`src/rtl/sar_search8_if.sv`:
```
// Link between the successive-approximation controller and its environment:
// start request, comparator relation code in; trial operand and result status out.
interface sar_search8_if #(
  parameter int WIDTH = 8
);
  logic             iStart;
  logic [2:0]       iCmp;
  logic [WIDTH-1:0] oTrial;
  logic             oBusy;
  logic             oDone;
  logic [WIDTH-1:0] oResult;
  logic             oErr;

  // master: the search controller; slave: requester plus comparator
  modport master (
    input  iStart, iCmp,
    output oTrial, oBusy, oDone, oResult, oErr
  );

  modport slave (
    output iStart, iCmp,
    input  oTrial, oBusy, oDone, oResult, oErr
  );
endinterface

```
`src/rtl/sar_search8.sv`:
```
// Successive-approximation search: finds the unknown comparator A operand MSB first,
// with optional settle cycles per trial, early exit on equality and invalid-code flag.
module sar_search8 #(
  parameter int WIDTH  = 8,
  parameter int SETTLE = 0
) (
  input  logic          iCLK,
  input  logic          iRST_N,
  sar_search8_if.master bus
);
  localparam int BW = (WIDTH > 1) ? $clog2(WIDTH) : 1;
  localparam int CW = (SETTLE > 0) ? $clog2(SETTLE + 1) : 1;

  localparam logic [1:0] S_IDLE = 2'd0;
  localparam logic [1:0] S_TRY  = 2'd1;
  localparam logic [1:0] S_DONE = 2'd2;

  localparam logic [2:0] CMP_GT = 3'b100;
  localparam logic [2:0] CMP_EQ = 3'b010;
  localparam logic [2:0] CMP_LT = 3'b001;

  localparam logic [CW-1:0]    SETTLE_C  = CW'(SETTLE);
  localparam logic [BW-1:0]    MSB_IDX   = BW'(WIDTH - 1);
  localparam logic [WIDTH-1:0] MSB_TRIAL = {1'b1, {(WIDTH-1){1'b0}}};

  logic [1:0]       state_q, state_d;
  logic [WIDTH-1:0] acc_q, acc_d;
  logic [BW-1:0]    bit_q, bit_d;
  logic [CW-1:0]    cnt_q, cnt_d;
  logic [WIDTH-1:0] trial_q, trial_d;
  logic [WIDTH-1:0] result_q, result_d;
  logic             busy_q, busy_d;
  logic             done_q, done_d;
  logic             err_q, err_d;

  logic [WIDTH-1:0] below_mask;
  logic [WIDTH-1:0] acc_step;
  logic             exit_step;
  logic             err_step;

  // One-hot of the bit just below the current one, used to form the next trial
  for (genvar gi = 0; gi < WIDTH; gi++) begin : g_mask
    if (gi < WIDTH - 1) begin : g_low
      assign below_mask[gi] = (bit_q == BW'(gi + 1));
    end else begin : g_top
      assign below_mask[gi] = 1'b0;
    end
  end

  always_comb begin
    acc_step  = acc_q;
    exit_step = 1'b0;
    err_step  = 1'b0;
    case (bus.iCmp)
      CMP_GT: acc_step = trial_q;
      CMP_LT: acc_step = acc_q;
      CMP_EQ: begin
        acc_step  = trial_q;
        exit_step = 1'b1;
      end
      default: begin
        err_step  = 1'b1;
        exit_step = 1'b1;
      end
    endcase
  end

  always_comb begin
    state_d  = state_q;
    acc_d    = acc_q;
    bit_d    = bit_q;
    cnt_d    = cnt_q;
    trial_d  = trial_q;
    result_d = result_q;
    busy_d   = busy_q;
    done_d   = done_q;
    err_d    = err_q;
    case (state_q)
      S_IDLE, S_DONE: begin
        if (bus.iStart) begin
          state_d = S_TRY;
          acc_d   = '0;
          bit_d   = MSB_IDX;
          trial_d = MSB_TRIAL;
          cnt_d   = '0;
          busy_d  = 1'b1;
          done_d  = 1'b0;
          err_d   = 1'b0;
        end
      end
      S_TRY: begin
        if (cnt_q != SETTLE_C) begin
          cnt_d = cnt_q + 1'b1;
        end else begin
          acc_d = acc_step;
          if (err_step) begin
            err_d = 1'b1;
          end
          if (exit_step || bit_q == '0) begin
            state_d  = S_DONE;
            result_d = acc_step;
            busy_d   = 1'b0;
            done_d   = 1'b1;
          end else begin
            bit_d   = bit_q - 1'b1;
            trial_d = acc_step | below_mask;
            cnt_d   = '0;
          end
        end
      end
      default: state_d = S_IDLE;
    endcase
  end

  always_ff @(posedge iCLK or negedge iRST_N) begin
    if (!iRST_N) begin
      state_q  <= S_IDLE;
      acc_q    <= '0;
      bit_q    <= '0;
      cnt_q    <= '0;
      trial_q  <= '0;
      result_q <= '0;
      busy_q   <= 1'b0;
      done_q   <= 1'b0;
      err_q    <= 1'b0;
    end else begin
      state_q  <= state_d;
      acc_q    <= acc_d;
      bit_q    <= bit_d;
      cnt_q    <= cnt_d;
      trial_q  <= trial_d;
      result_q <= result_d;
      busy_q   <= busy_d;
      done_q   <= done_d;
      err_q    <= err_d;
    end
  end

  assign bus.oTrial  = trial_q;
  assign bus.oBusy   = busy_q;
  assign bus.oDone   = done_q;
  assign bus.oResult = result_q;
  assign bus.oErr    = err_q;
endmodule

```
`src/flat_wrapper.sv`:
```
// flat-port wrapper written by rule: the top's interface ports become plain ports
module sar_search8_flat 
#(
  parameter int WIDTH  = 8,
  parameter int SETTLE = 0
)
  (iCLK, iRST_N, bus_iStart, bus_iCmp, bus_oTrial, bus_oBusy, bus_oDone, bus_oResult, bus_oErr);
  sar_search8_if #(.WIDTH(WIDTH)) bus_i ();
  input  logic iCLK;
  input  logic iRST_N;
  input wire logic [$bits(bus_i.iStart)-1:0] bus_iStart;
  input wire logic [$bits(bus_i.iCmp)-1:0] bus_iCmp;
  output wire logic [$bits(bus_i.oTrial)-1:0] bus_oTrial;
  output wire logic [$bits(bus_i.oBusy)-1:0] bus_oBusy;
  output wire logic [$bits(bus_i.oDone)-1:0] bus_oDone;
  output wire logic [$bits(bus_i.oResult)-1:0] bus_oResult;
  output wire logic [$bits(bus_i.oErr)-1:0] bus_oErr;
  assign bus_i.iStart = bus_iStart;
  assign bus_i.iCmp = bus_iCmp;
  assign bus_oTrial = bus_i.oTrial;
  assign bus_oBusy = bus_i.oBusy;
  assign bus_oDone = bus_i.oDone;
  assign bus_oResult = bus_i.oResult;
  assign bus_oErr = bus_i.oErr;
  sar_search8 #(.WIDTH(WIDTH), .SETTLE(SETTLE)) u_core (.iCLK(iCLK), .iRST_N(iRST_N), .bus(bus_i));
endmodule
```
`config.mk`:
```
export PLATFORM = asap7
export DESIGN_NAME = sar_search8_flat
export DESIGN_NICKNAME = d
export VERILOG_FILES = /design/src/rtl/sar_search8_if.sv /design/src/rtl/sar_search8.sv /design/src/flat_wrapper.sv
export SDC_FILE = /design/constraint.sdc
export NUM_CORES = 1
export LEC_CHECK = 0
export ABC_CLOCK_PERIOD_IN_PS = 412
export BUFFER_PORTS_ARGS = -buffer_cell BUFx2_ASAP7_75t_R
export CAP_MARGIN = 20
export CORE_ASPECT_RATIO = 0.75
export CORE_MARGIN = 3
export CORE_UTILIZATION = 29
export CORNER = BC
export DETAILED_ROUTE_END_ITERATION = 6
export PLACE_DENSITY_LB_ADDON = 0.25
export SLEW_MARGIN = 25
export SYNTH_ARGS = -nofsm -noshare
export SYNTH_HDL_FRONTEND = slang
export SYNTH_SLANG_ARGS = --single-unit
```
`constraint.sdc`:
```
# times in ps, capacitances in fF
create_clock -name iCLK -period 412 [get_ports iCLK]
set_input_delay 61.8 -clock iCLK [delete_from_list [all_inputs] [get_ports iCLK]]
set_output_delay 61.8 -clock iCLK [all_outputs]
set_load 2 [all_outputs]
```
# [After elaboration in Yosys (flattened, before gate mapping)]
# Cells that the tools add are included.
[classes] n_addsub=2 eq_ne=17 n_mux=30 bitwise_logic=2 reduce_logical=15
[op_table] operator="$mux W8" count=6
[op_table] operator="$pmux W8 S2" count=2
[op_table] operator="$eq A3 B3 Y1 const B" count=5
[op_table] operator="$reduce_and A4 Y1" count=3
[op_table] operator="$mux W1" count=10
[op_table] operator="$eq A3 B2 Y1 const B" count=3
[op_table] operator="$mux W3" count=3
[op_table] operator="$reduce_and A3 Y1" count=3
[op_table] operator="$ne A2 B2 Y1 const B" count=4
[op_table] operator="$or A8 B7 Y8" count=1
[op_table] operator="$pmux W1 S2" count=4
[op_table] operator="$eq A3 B1 Y1 const B" count=2
[op_table] operator="$mux W2" count=3
[op_table] operator="$pmux W3 S2" count=1
[op_table] operator="$reduce_or A2 Y1" count=3
[op_table] operator="$pmux W2 S2" count=1
[op_table] operator="$logic_not A3 Y1" count=1
[op_table] operator="$reduce_or A3 Y1" count=1
[op_table] operator="$sub A3 B1 Y3 const B" count=1
[op_table] operator="$eq A2 B1 Y1 const B" count=1
[op_table] operator="$eq A2 B2 Y1 const B" count=1
[op_table] operator="$logic_not A2 Y1" count=1
[op_table] operator="$ne A2 B1 Y1 const B" count=1
[op_table] operator="$reduce_and A2 Y1" count=1
[op_table] operator="4 further kinds" count=4
[word_totals] register_bits=33 in_bits=6

# [Logic depth before layout (Yosys ltp)]
# Gate-level depths: netlist of the first run.
[depth] depth_word=7 depth_mapped=6

# [Worst setup path after synthesis of the first run]
# OpenSTA, ideal clock, no wires.
[synth_path] path_type="input port to flip-flop" startpoint="input port bus_iCmp[1]" endpoint="register u_core.trial_q[3] (netlist: u_core.bus.oTrial[3])" setup_ps=14.9 arrival_time_ps=182.3 required_time_ps=397.1 path_slack_ps=214.9 stages=5 n_path_buf=1 path_cell_list="XNOR2x1 -> OR4x2 -> BUFx12f -> OAI21x1 -> AO32x2"
[synth_via] elab_chain_len=7 word_cells_on_any_way=14
[synth_lines] element="start: declaration" line="flat_wrapper.sv:12" text="input wire logic [$bits(bus_i.iCmp)-1:0] bus_iCmp;"
[synth_lines] element="$eq A3 B3 Y1 / $eq A3 B2 Y1 (equally long branches)" line="sar_search8.sv:54" text="case (bus.iCmp)"
[synth_lines] element="$reduce_or A2 Y1 (no source line)"
[synth_lines] element="$mux W8" line="sar_search8.sv:54"
[synth_lines] element="$or A8 B7 Y8" line="sar_search8.sv:106" text="trial_d = acc_step | below_mask;"
[synth_lines] element="$mux W8" line="sar_search8.sv:99" text="if (exit_step || bit_q == '0) begin"
[synth_lines] element="$mux W8" line="sar_search8.sv:92" text="if (cnt_q != SETTLE_C) begin"
[synth_lines] element="$pmux W8 S2" line="sar_search8.sv:78" text="case (state_q)"
[synth_lines] element="end signal: assignment" line="sar_search8.sv:131" text="trial_q <= trial_d;"
[synth_lines] element="end: declaration" line="sar_search8.sv:30" text="logic [WIDTH-1:0] trial_q, trial_d;"
# Several ways; a longest one is shown, not always the timed one. The select of a mux whose other input is x is not followed.
# A chain may end at the register's enable or synchronous reset.

# [Final worst setup path of the first run]
[layout_path] startpoint="input port bus_iCmp[2]" endpoint="register u_core.acc_q[5]"
[layout_via] elab_chain_len=5 word_cells_on_any_way=6
[layout_lines] element="$eq A3 B3 Y1 / $eq A3 B2 Y1 (equally long branches)" line="sar_search8.sv:54"
[layout_lines] element="$reduce_or A2 Y1 (no source line) *"
[layout_lines] element="$mux W8 *" line="sar_search8.sv:54"
[layout_lines] element="$mux W8 *" line="sar_search8.sv:92"
[layout_lines] element="$pmux W8 S2 *" line="sar_search8.sv:78"
[layout_lines] element="end signal: assignment" line="sar_search8.sv:118" text="acc_q <= '0;"
[layout_lines] element="end signal: assignment" line="sar_search8.sv:128" text="acc_q <= acc_d;"
[layout_lines] element="end: declaration" line="sar_search8.sv:27" text="logic [WIDTH-1:0] acc_q, acc_d;"
# Every way passes the cells marked *; elsewhere a longest branch is shown, timed or not. The select of a mux whose other input is x is not followed.

==> out/qor.yml, run 1 <==
floorplan:
  start_util_pct: 30.7
  die-width_um: 16.6
  die_h_um: 14.0
  io_pins: 25
  num_rows: 28
  coreArea_um2: 79.6
  design.die.area_um2: 232
hold_path:
  hold_path_class: "primary input to asynchronous set/reset pin"
sta:
  finClkSkew_ps: 3.32
  final-setup-viol-count: 0
  period_share_pct: 49.0
  fmax_mhz: 4960
  tns_ps: 0
  final.setup.worst_slack_ps: 210
  relSlewSlack_pct: 63.6
  maxSlewViolCount: 0
  period_needed_ps: 202
  hold_viol_final: 0
  tightest_slew_ps: 116
  rsz0062_at_grt: "false"
worst_setup_path:
  cp_max_fo: 11
  crit_chain: "BUFx2 -> XNOR2x1 -> OR4x2 -> NAND2x1 -> OAI22x1"
  criticalPathCategory: "primary input to register"
  ff2ff_setup_slack_ps: 215
  worst_path_max_delay_cell: "OR4x2"
  endpoint_kind: "register"
  r2r-end: "u_core.bus.oTrial[6]$_DFFE_PN0P_"
  regToRegStartpoint: "u_core.bit_q[1]$_DFFE_PN0P_"
  cp_data_required_time_ps: 442
  rr_worst_depth: 4
  max_stage_delay_ps: 58
  worstPathArrival_ps: 232
  start_kind: "primary input"
drt:
  post_drt_wl_per_cell_um: 1.96
  wl_m3_um: 205
  wl_m4_um: 57
  viasPerCell: 6.14
  route.detailed.drc: 0
  drt-m2-wl_um: 251
  dr.pass1.iters: 4
  ant_nets: 0
  drtIter0Drc: 37
  wl_um: 531
  via_count: 1665
clock_tree:
  cts_made_buffers: 5
  cts_hold_buf: 0
  cts_setup_buffers: 0
  cts_max_level: 2
  root_buffer: "BUFx2"
  ctsResizeCount: 0
  cts_tree: "built"
  clock-sinks: 32
  clockBufferDepth: 2
  clk_latency_ps: 38
  clk_pin_slew_ps: 23
global_routing:
  grt_pass1_wl_um: 821
  grt_max_degree: 33
  overflow: 0
  grt_pass1_vias: 1478
  groute.usage.overall_pct: 2.80
finish:
  layout-drive-gt1-share_pct: 26.5
  fin_area_um2: 29.1
  fin_nets: 220
  diodes: 0
  area_delta_synth_final_pct: 19.0
synth:
  synth_top_cell_by_area: "DFFASRHQNx1"
  synthCells: 160
  ys_ff_latch: 32
  syn_area_um2: 24.5
  ys.flop_type: "DFFASRHQNx1"
  ys_seq_area_share_pct: 49.6
  ys_top_cells_by_count: "32 x DFFASRHQNx1, 26 x INVx1, 12 x AO21x1, 12 x OA21x2, 11 x OAI22x1"
  ys_warn_count: 1
  yosys.cell_types.count: 30
  synth_top_area_share_pct: 49.6
  avgSynthCellArea_um2: 0.153
  async_flop_share_pct: 100
  synth.most_common_cell: "DFFASRHQNx1"
  synth_area_leaders: "DFFASRHQNx1 50%, OAI22x1 6.6%, OA21x2 5.0%"
pwr:
  p_comb_share_pct: 34.0
  p_seq_share_pct: 42.2
  p_clk_share_pct: 23.9
  leakagePower_uw: 0.0123
  ir_worst_vdd_uv: 2230
  p_switching_uw: 126
  switching_share_pct: 38.4
  p_per_area_mw_per_mm2: 11300
  p_int_uw: 202
run_status:
  status: "finished clean"
flow_run:
  cap_violations: 0
placed_design:
  place_ws_ps: 172
  globalplace.congestion: 0.520
  hpwl_um: 403
  place_area_um2: 28.3
  port-buffer-count: 24
==> worst max-delay path: cells and delay by family <==
family	cells	cell delay, ps
AOI/OAI and AO/OA	1	14
xor gates and xnor gates	1	32
and+or+nand+nor	2	105
buffers and inverters	1	16
==> layout by cell type (no fill, tap or decap), types with 2 or more instances in the layout <==
cell          n
DFFASRHQNx1  32
TIEHIx1      32
BUFx2        30
INVx1        26
OA21x2       12
AO21x1       12
OAI22x1      11
NOR2x1       10
AOI21x1      10
OR3x1         7
NAND2x1       6
OAI21x1       5
AO32x2        4
OR4x2         2
==> cell type report <==
type,instances,area (um2)
fillers,426,50.5
well taps,56,1.63
clock inverters,1,0.0729
repair buffers,24,1.75
tie cells,32,1.40
clock buffers,7,0.671
multi-input cells,93,10.3
flip-flops and latches,32,12.1
inverters,26,1.14
==> kinds of logic after synthesis <==
family,Yosys count,share of synthesized area (%)
simple gates,31,11.8
xor+xnor,3,2.03
flops,32,49.6
buf+inv,34,8.11
compound gates,59,28.3
other cells,1,0.179
==> metal layers <==
metal  vias to the layer above  share of wire [%]  track usage [%]
M1                         620                  -                -
M2                         937                 47             7.33
M3                          94                 39             4.14
M4                          14                 11             1.51
M5                           0                3.2            0.774
M6                           0                  0                0
M7                           -                  0                0
==> how the worst max path moves through the flow <==
stage                                            end        start  slack [ps]  cells past startpoint
floorplan           u_core.bus.oTrial[3]$_DFFE_PN0P_  bus_iCmp[1]         215                      5
global placement         u_core.acc_q[1]$_DFFE_PN0P_  bus_iCmp[2]         174                      5
CTS                      u_core.acc_q[5]$_DFFE_PN0P_  bus_iCmp[2]         212                      5
finish                   u_core.acc_q[5]$_DFFE_PN0P_  bus_iCmp[2]         210                      5
detailed placement       u_core.acc_q[7]$_DFFE_PN0P_  bus_iCmp[2]         172                      5
global route             u_core.acc_q[5]$_DFFE_PN0P_  bus_iCmp[2]         206                      5
==> flip-flops by register name, indices dropped and copies added, names as in the netlist <==
register and cells:
u_core.acc_q 8, u_core.state_q 2, u_core.bus.oDone 1, u_core.bit_q 3
u_core.bus.oErr 1, u_core.bus.oBusy 1, u_core.bus.oResult 8, u_core.bus.oTrial 8
==> power groups by stage <==
stage               Sequential, uW  Clock [uW]  Combinational [uW]
CTS                            138        79.8                 114
finish                         138        78.2                 111
floorplan                      134           0                91.5
detailed placement             141           0                 114
global placement               141           0                 114
global route                   140        82.4                 119
==> metrics by stage <==
| stage | power, uW | instances | utilization (%) | hold WS, ps |
|---|---|---|---|---|
| final | 327 | 271 | 36.5 | 37.4 |
| after CTS | 332 | 271 | 36.5 | 39.0 |
| after detailed placement | 254 | 263 | 35.6 | 39.4 |
| after floorplan | 225 | 191 | - | 37.4 |
| after global routing | 342 | 271 | 36.5 | 38.4 |
| after global placement | 254 | 263 | 35.6 | 39.6 |
Power figures use the tool's default switching activity.
==> run 2: changes to the inputs <==
ABC_CLOCK_PERIOD_IN_PS = 190   (was 412)
clock period = 190 ps   (was 412 ps; I/O delays follow)
==> out/qor.yml, run 2 (synthesis gave the netlist of run 1 again) <==
finish:
  layout_common_cells: "32 x DFFASRHQNx1, 32 x TIEHIx1, 30 x BUFx2"
  fin_nets: 230
  diodes: 0
  fin_util_pct: 37.6
  area_delta_synth_final_pct: 22.5
  layout-drive-gt1-share_pct: 29.8
pwr:
  p_per_area_mw_per_mm2: 24000
  leakagePower_uw: 0.0133
  ir_worst_vdd_uv: 6300
drt:
  wl_um: 523
  dr.pass1.iters: 3
  ant_nets: 0
  post_drt_wl_per_cell_um: 1.86
  viasPerCell: 6.07
  drtIter0Drc: 51
  route.detailed.drc: 0
  via_count: 1705
clock_tree:
  cts_max_level: 2
  cts_tree: "built"
  cts_hold_buf: 0
  clockBufferDepth: 2
  cts_made_buffers: 5
  clock-sinks: 32
  ctsResizeCount: 0
  cts_setup_buffers: 0
  clk_pin_slew_ps: 22
  clk_latency_ps: 37
  root_buffer: "BUFx2"
sta:
  tns_ps: 0
  fmax_mhz: 5550
  hold_viol_final: 0
  worst_hold_slack_ps: 3.79
  relSlewSlack_pct: 65.2
  period_needed_ps: 180
  tightest_slew_ps: 111
  maxSlewViolCount: 0
  final-setup-viol-count: 0
  rsz0062_at_grt: "false"
  period_share_pct: 94.8
  finClkSkew_ps: 3.45
global_routing:
  grt_pass1_vias: 1557
  groute.usage.overall_pct: 2.82
  grt_pass1_wl_um: 837
  overflow: 0
  grt_max_degree: 33
placed_design:
  port-buffer-count: 24
  globalplace.congestion: 0.515
  hpwl_um: 412
floorplan:
  io_pins: 25
  start_util_pct: 30.7
  die-width_um: 16.6
  die_h_um: 14.0
  coreArea_um2: 79.6
  num_rows: 28
  design.die.area_um2: 232
worst_setup_path:
  criticalPathCategory: "register to register"
  max_stage_delay_ps: 53
  worst_path_max_delay_cell: "DFFASRHQNx1"
  crit_chain: "NAND3x1 -> AND5x1 -> OAI21x1 -> AO32x2"
  cp_data_required_time_ps: 224
  start_kind: "register"
  ff2ff_setup_slack_ps: 10
  worstPathArrival_ps: 214
  cp_max_fo: 6
  endpoint_kind: "register"
run_status:
  status: "finished clean"
flow_run:
  cap_violations: 0
hold_path:
  hold_path_class: "primary input to asynchronous set/reset pin"
==> run 2: changes by cell type in the layout (fill, tap and decap cells not counted) <==
| cell | change |
|---|---|
| BUFx3 | +10 |
==> run 2: final timing paths <==
check	startpoint	to	cells past startpoint
hold / removal	iRST_N	u_core.bus.oTrial[5]$_DFFE_PN0P_	1
min in group iCLK	bus_iStart	u_core.state_q[1]$_DFFE_PN0P_	3
max in group asynchronous	iRST_N	u_core.bus.oDone$_DFFE_PN0P_	1
setup / recovery	u_core.bit_q[2]$_DFFE_PN0P_	u_core.bus.oTrial[5]$_DFFE_PN0P_	4
hold reg to reg	u_core.acc_q[7]$_DFFE_PN0P_	u_core.acc_q[7]$_DFFE_PN0P_	1
setup reg to reg	u_core.bit_q[2]$_DFFE_PN0P_	u_core.bus.oTrial[5]$_DFFE_PN0P_	4
==> run 2: power breakdown <==
part           total [uW]  internal, uW  switching (uW)
Combinational         258           116             142
Clock                 169          80.2            89.1
Sequential            292           250            41.8
==> run 2: area by class of cell <==
cell class                      count  area [um2]
Tie cell                           32        1.40
Clock buffer                        7       0.671
Multi-Input combinational cell     93        10.3
Timing Repair Buffer               34        2.62
Tap cell                           56        1.63
Clock inverter                      1      0.0729
Inverter                           26        1.14
Sequential cell                    32        12.1
Fill cell                         415        49.6
==> run 2: per-stage QoR <==
stage,cell area [um2],setup WS [ps],power (uW),cells
global route,30.0,6.20,755,281
global placement,29.2,7.69,563,273
floorplan,25.8,21.5,488,191
detailed placement,29.2,7.99,563,273
finish,30.0,9.79,720,281
CTS,30.0,10.6,728,281
==> run 2: routing by layer <==
| metal | wire length [um] | vias up | share of wire [%] | track usage [%] |
|---|---|---|---|---|
| M1 | - | 640 | - | - |
| M2 | 245 | 989 | 47 | 6.94 |
| M3 | 214 | 60 | 41 | 4.46 |
| M4 | 46 | 16 | 8.8 | 1.54 |
| M5 | 16 | 0 | 3.1 | 0.895 |
| M6 | 0 | 0 | 0 | 0 |
| M7 | 0 | - | 0 | 0 |
==> run 2: worst max-delay path: cells and delay by family, from the launching register on <==
| family | cells | cell delay (ps) |
|---|---|---|
| compound gates | 2 | 57 |
| simple gates | 2 | 65 |
| flops | 1 | 53 |
==> run 3: changes to the inputs <==
BUFFER_PORTS_ARGS = -buffer_cell BUFx4_ASAP7_75t_R   (was -buffer_cell BUFx2_ASAP7_75t_R)
PLACE_DENSITY_LB_ADDON = 0.15   (was 0.25)
==> out/qor.yml, run 3 (synthesis gave the netlist of run 1 again) <==
run_status:
  status: "finished clean"
worst_setup_path:
  start_kind: "register"
  criticalPathCategory: "register to register"
  crit_start: "u_core.bit_q[0]$_DFFE_PN0P_"
  endpoint_kind: "register"
  worstPathArrival_ps: 193
  cp_data_required_time_ps: 215
  cp_max_fo: 6
  ff2ff_setup_slack_ps: 22
  r2r-end: "u_core.bus.oTrial[3]$_DFFE_PN0P_"
  rr_worst_depth: 4
  regToRegStartpoint: "u_core.bit_q[0]$_DFFE_PN0P_"
floorplan:
  design.die.area_um2: 232
  num_rows: 28
  die-width_um: 16.6
  start_util_pct: 30.7
  io_pins: 25
  die_h_um: 14.0
  coreArea_um2: 79.6
flow_run:
  cap_violations: 0
clock_tree:
  cts_made_buffers: 5
  clockBufferDepth: 2
  cts_max_level: 2
  cts_setup_buffers: 0
  clk_latency_ps: 38
  cts_tree: "built"
  root_buffer: "BUFx2"
  clock-sinks: 32
  clk_pin_slew_ps: 24
sta:
  tns_ps: 0
  relSlewSlack_pct: 76.1
  hold_viol_final: 0
  period_share_pct: 88.2
  finClkSkew_ps: 3.49
  worst_hold_slack_ps: 5.64
  fmax_mhz: 5970
  rsz0062_at_grt: "false"
  final-setup-viol-count: 0
  period_needed_ps: 168
  maxSlewViolCount: 0
  tightest_slew_ps: 76.5
global_routing:
  grt_pass1_vias: 1548
  grt_pass1_wl_um: 853
  groute.usage.overall_pct: 2.93
  overflow: 0
  grt_max_degree: 33
drt:
  wl_um: 549
  via_count: 1708
  post_drt_wl_per_cell_um: 1.94
  wl_m3_um: 222
  viasPerCell: 6.04
  dr.pass1.iters: 2
  route.detailed.drc: 0
  drtIter0Drc: 31
  ant_nets: 0
  drt-m2-wl_um: 262
  wl_m4_um: 41
finish:
  fin_nets: 232
  layout-drive-gt1-share_pct: 30.4
  layout_common_cells: "32 x DFFASRHQNx1, 32 x TIEHIx1, 26 x INVx1"
  diodes: 0
  fin_util_pct: 38.7
  area_delta_synth_final_pct: 26.1
pwr:
  leakagePower_uw: 0.0142
  p_per_area_mw_per_mm2: 24300
  ir_worst_vdd_uv: 5610
  total_power_uw: 749
hold_path:
  hold_path_class: "primary input to asynchronous set/reset pin"
placed_design:
  globalplace.congestion: 0.510
  port-buffer-count: 24
  hpwl_um: 416
## run 3: changes by cell type in the layout (fill, tap and decap cells not counted), sizes merged
cell,previous run,this run
BUF,41,43
## run 3: power by group
group / switching (uW) / internal (uW)
logic: 144 / 142
registers: 41.4 / 250
clock network: 91.7 / 80.3
total: 277 / 472
## run 3: timing repair
item | in CTS | in global routing
hold buffers | 1 | 0
gates resized for setup | 0 | 0
endpoints found under the hold margin | 15 | 0
## run 3: worst max-delay path by stage
stage                                        endpoint  slack [ps]  cells after the start
global placement     u_core.bus.oTrial[0]$_DFFE_PN0P_          21                      6
detailed placement   u_core.bus.oTrial[3]$_DFFE_PN0P_          21                      5
finish               u_core.bus.oTrial[3]$_DFFE_PN0P_          22                      4
floorplan            u_core.bus.oTrial[3]$_DFFE_PN0P_          21                      5
CTS                  u_core.bus.oTrial[3]$_DFFE_PN0P_          21                      4
global route        u_core.bus.oResult[6]$_DFFE_PN0P_          16                      4
## run 3: routing by layer
layer  global-route usage, %  part of all wire, %
M2                      7.40                   48
M3                      4.49                   40
M4                      1.48                  7.5
M5                      1.05                  4.0
M6                         0                    0
M7                         0                    0
## run 3: stage by stage
stage                     worst slack [ps]  instances  area (um2)
final                                 22.4        283        30.8
after global routing                  15.9        283        30.8
after CTS                             21.4        283        30.8
after detailed placement              20.8        274        30.0
after global placement                21.2        274        30.0
after floorplan                       21.5        191        25.8
## run 3: area by class of cell
type / instances / area, um2
clock buffers: 7 / 0.671
clock inverters: 1 / 0.0729
fillers: 425 / 48.8
inverters: 26 / 1.14
multi-input cells: 93 / 10.3
flip-flops and latches: 32 / 12.1
well taps: 56 / 1.63
tie cells: 32 / 1.40
repair buffers: 36 / 3.48
## run 3: worst max-delay path, cell delays in order (launching register included)
cell and delay, ps:
DFFASRHQNx1 56, AO31x2 18, OR4x2 33, NAND2x1 22
AO32x2 25
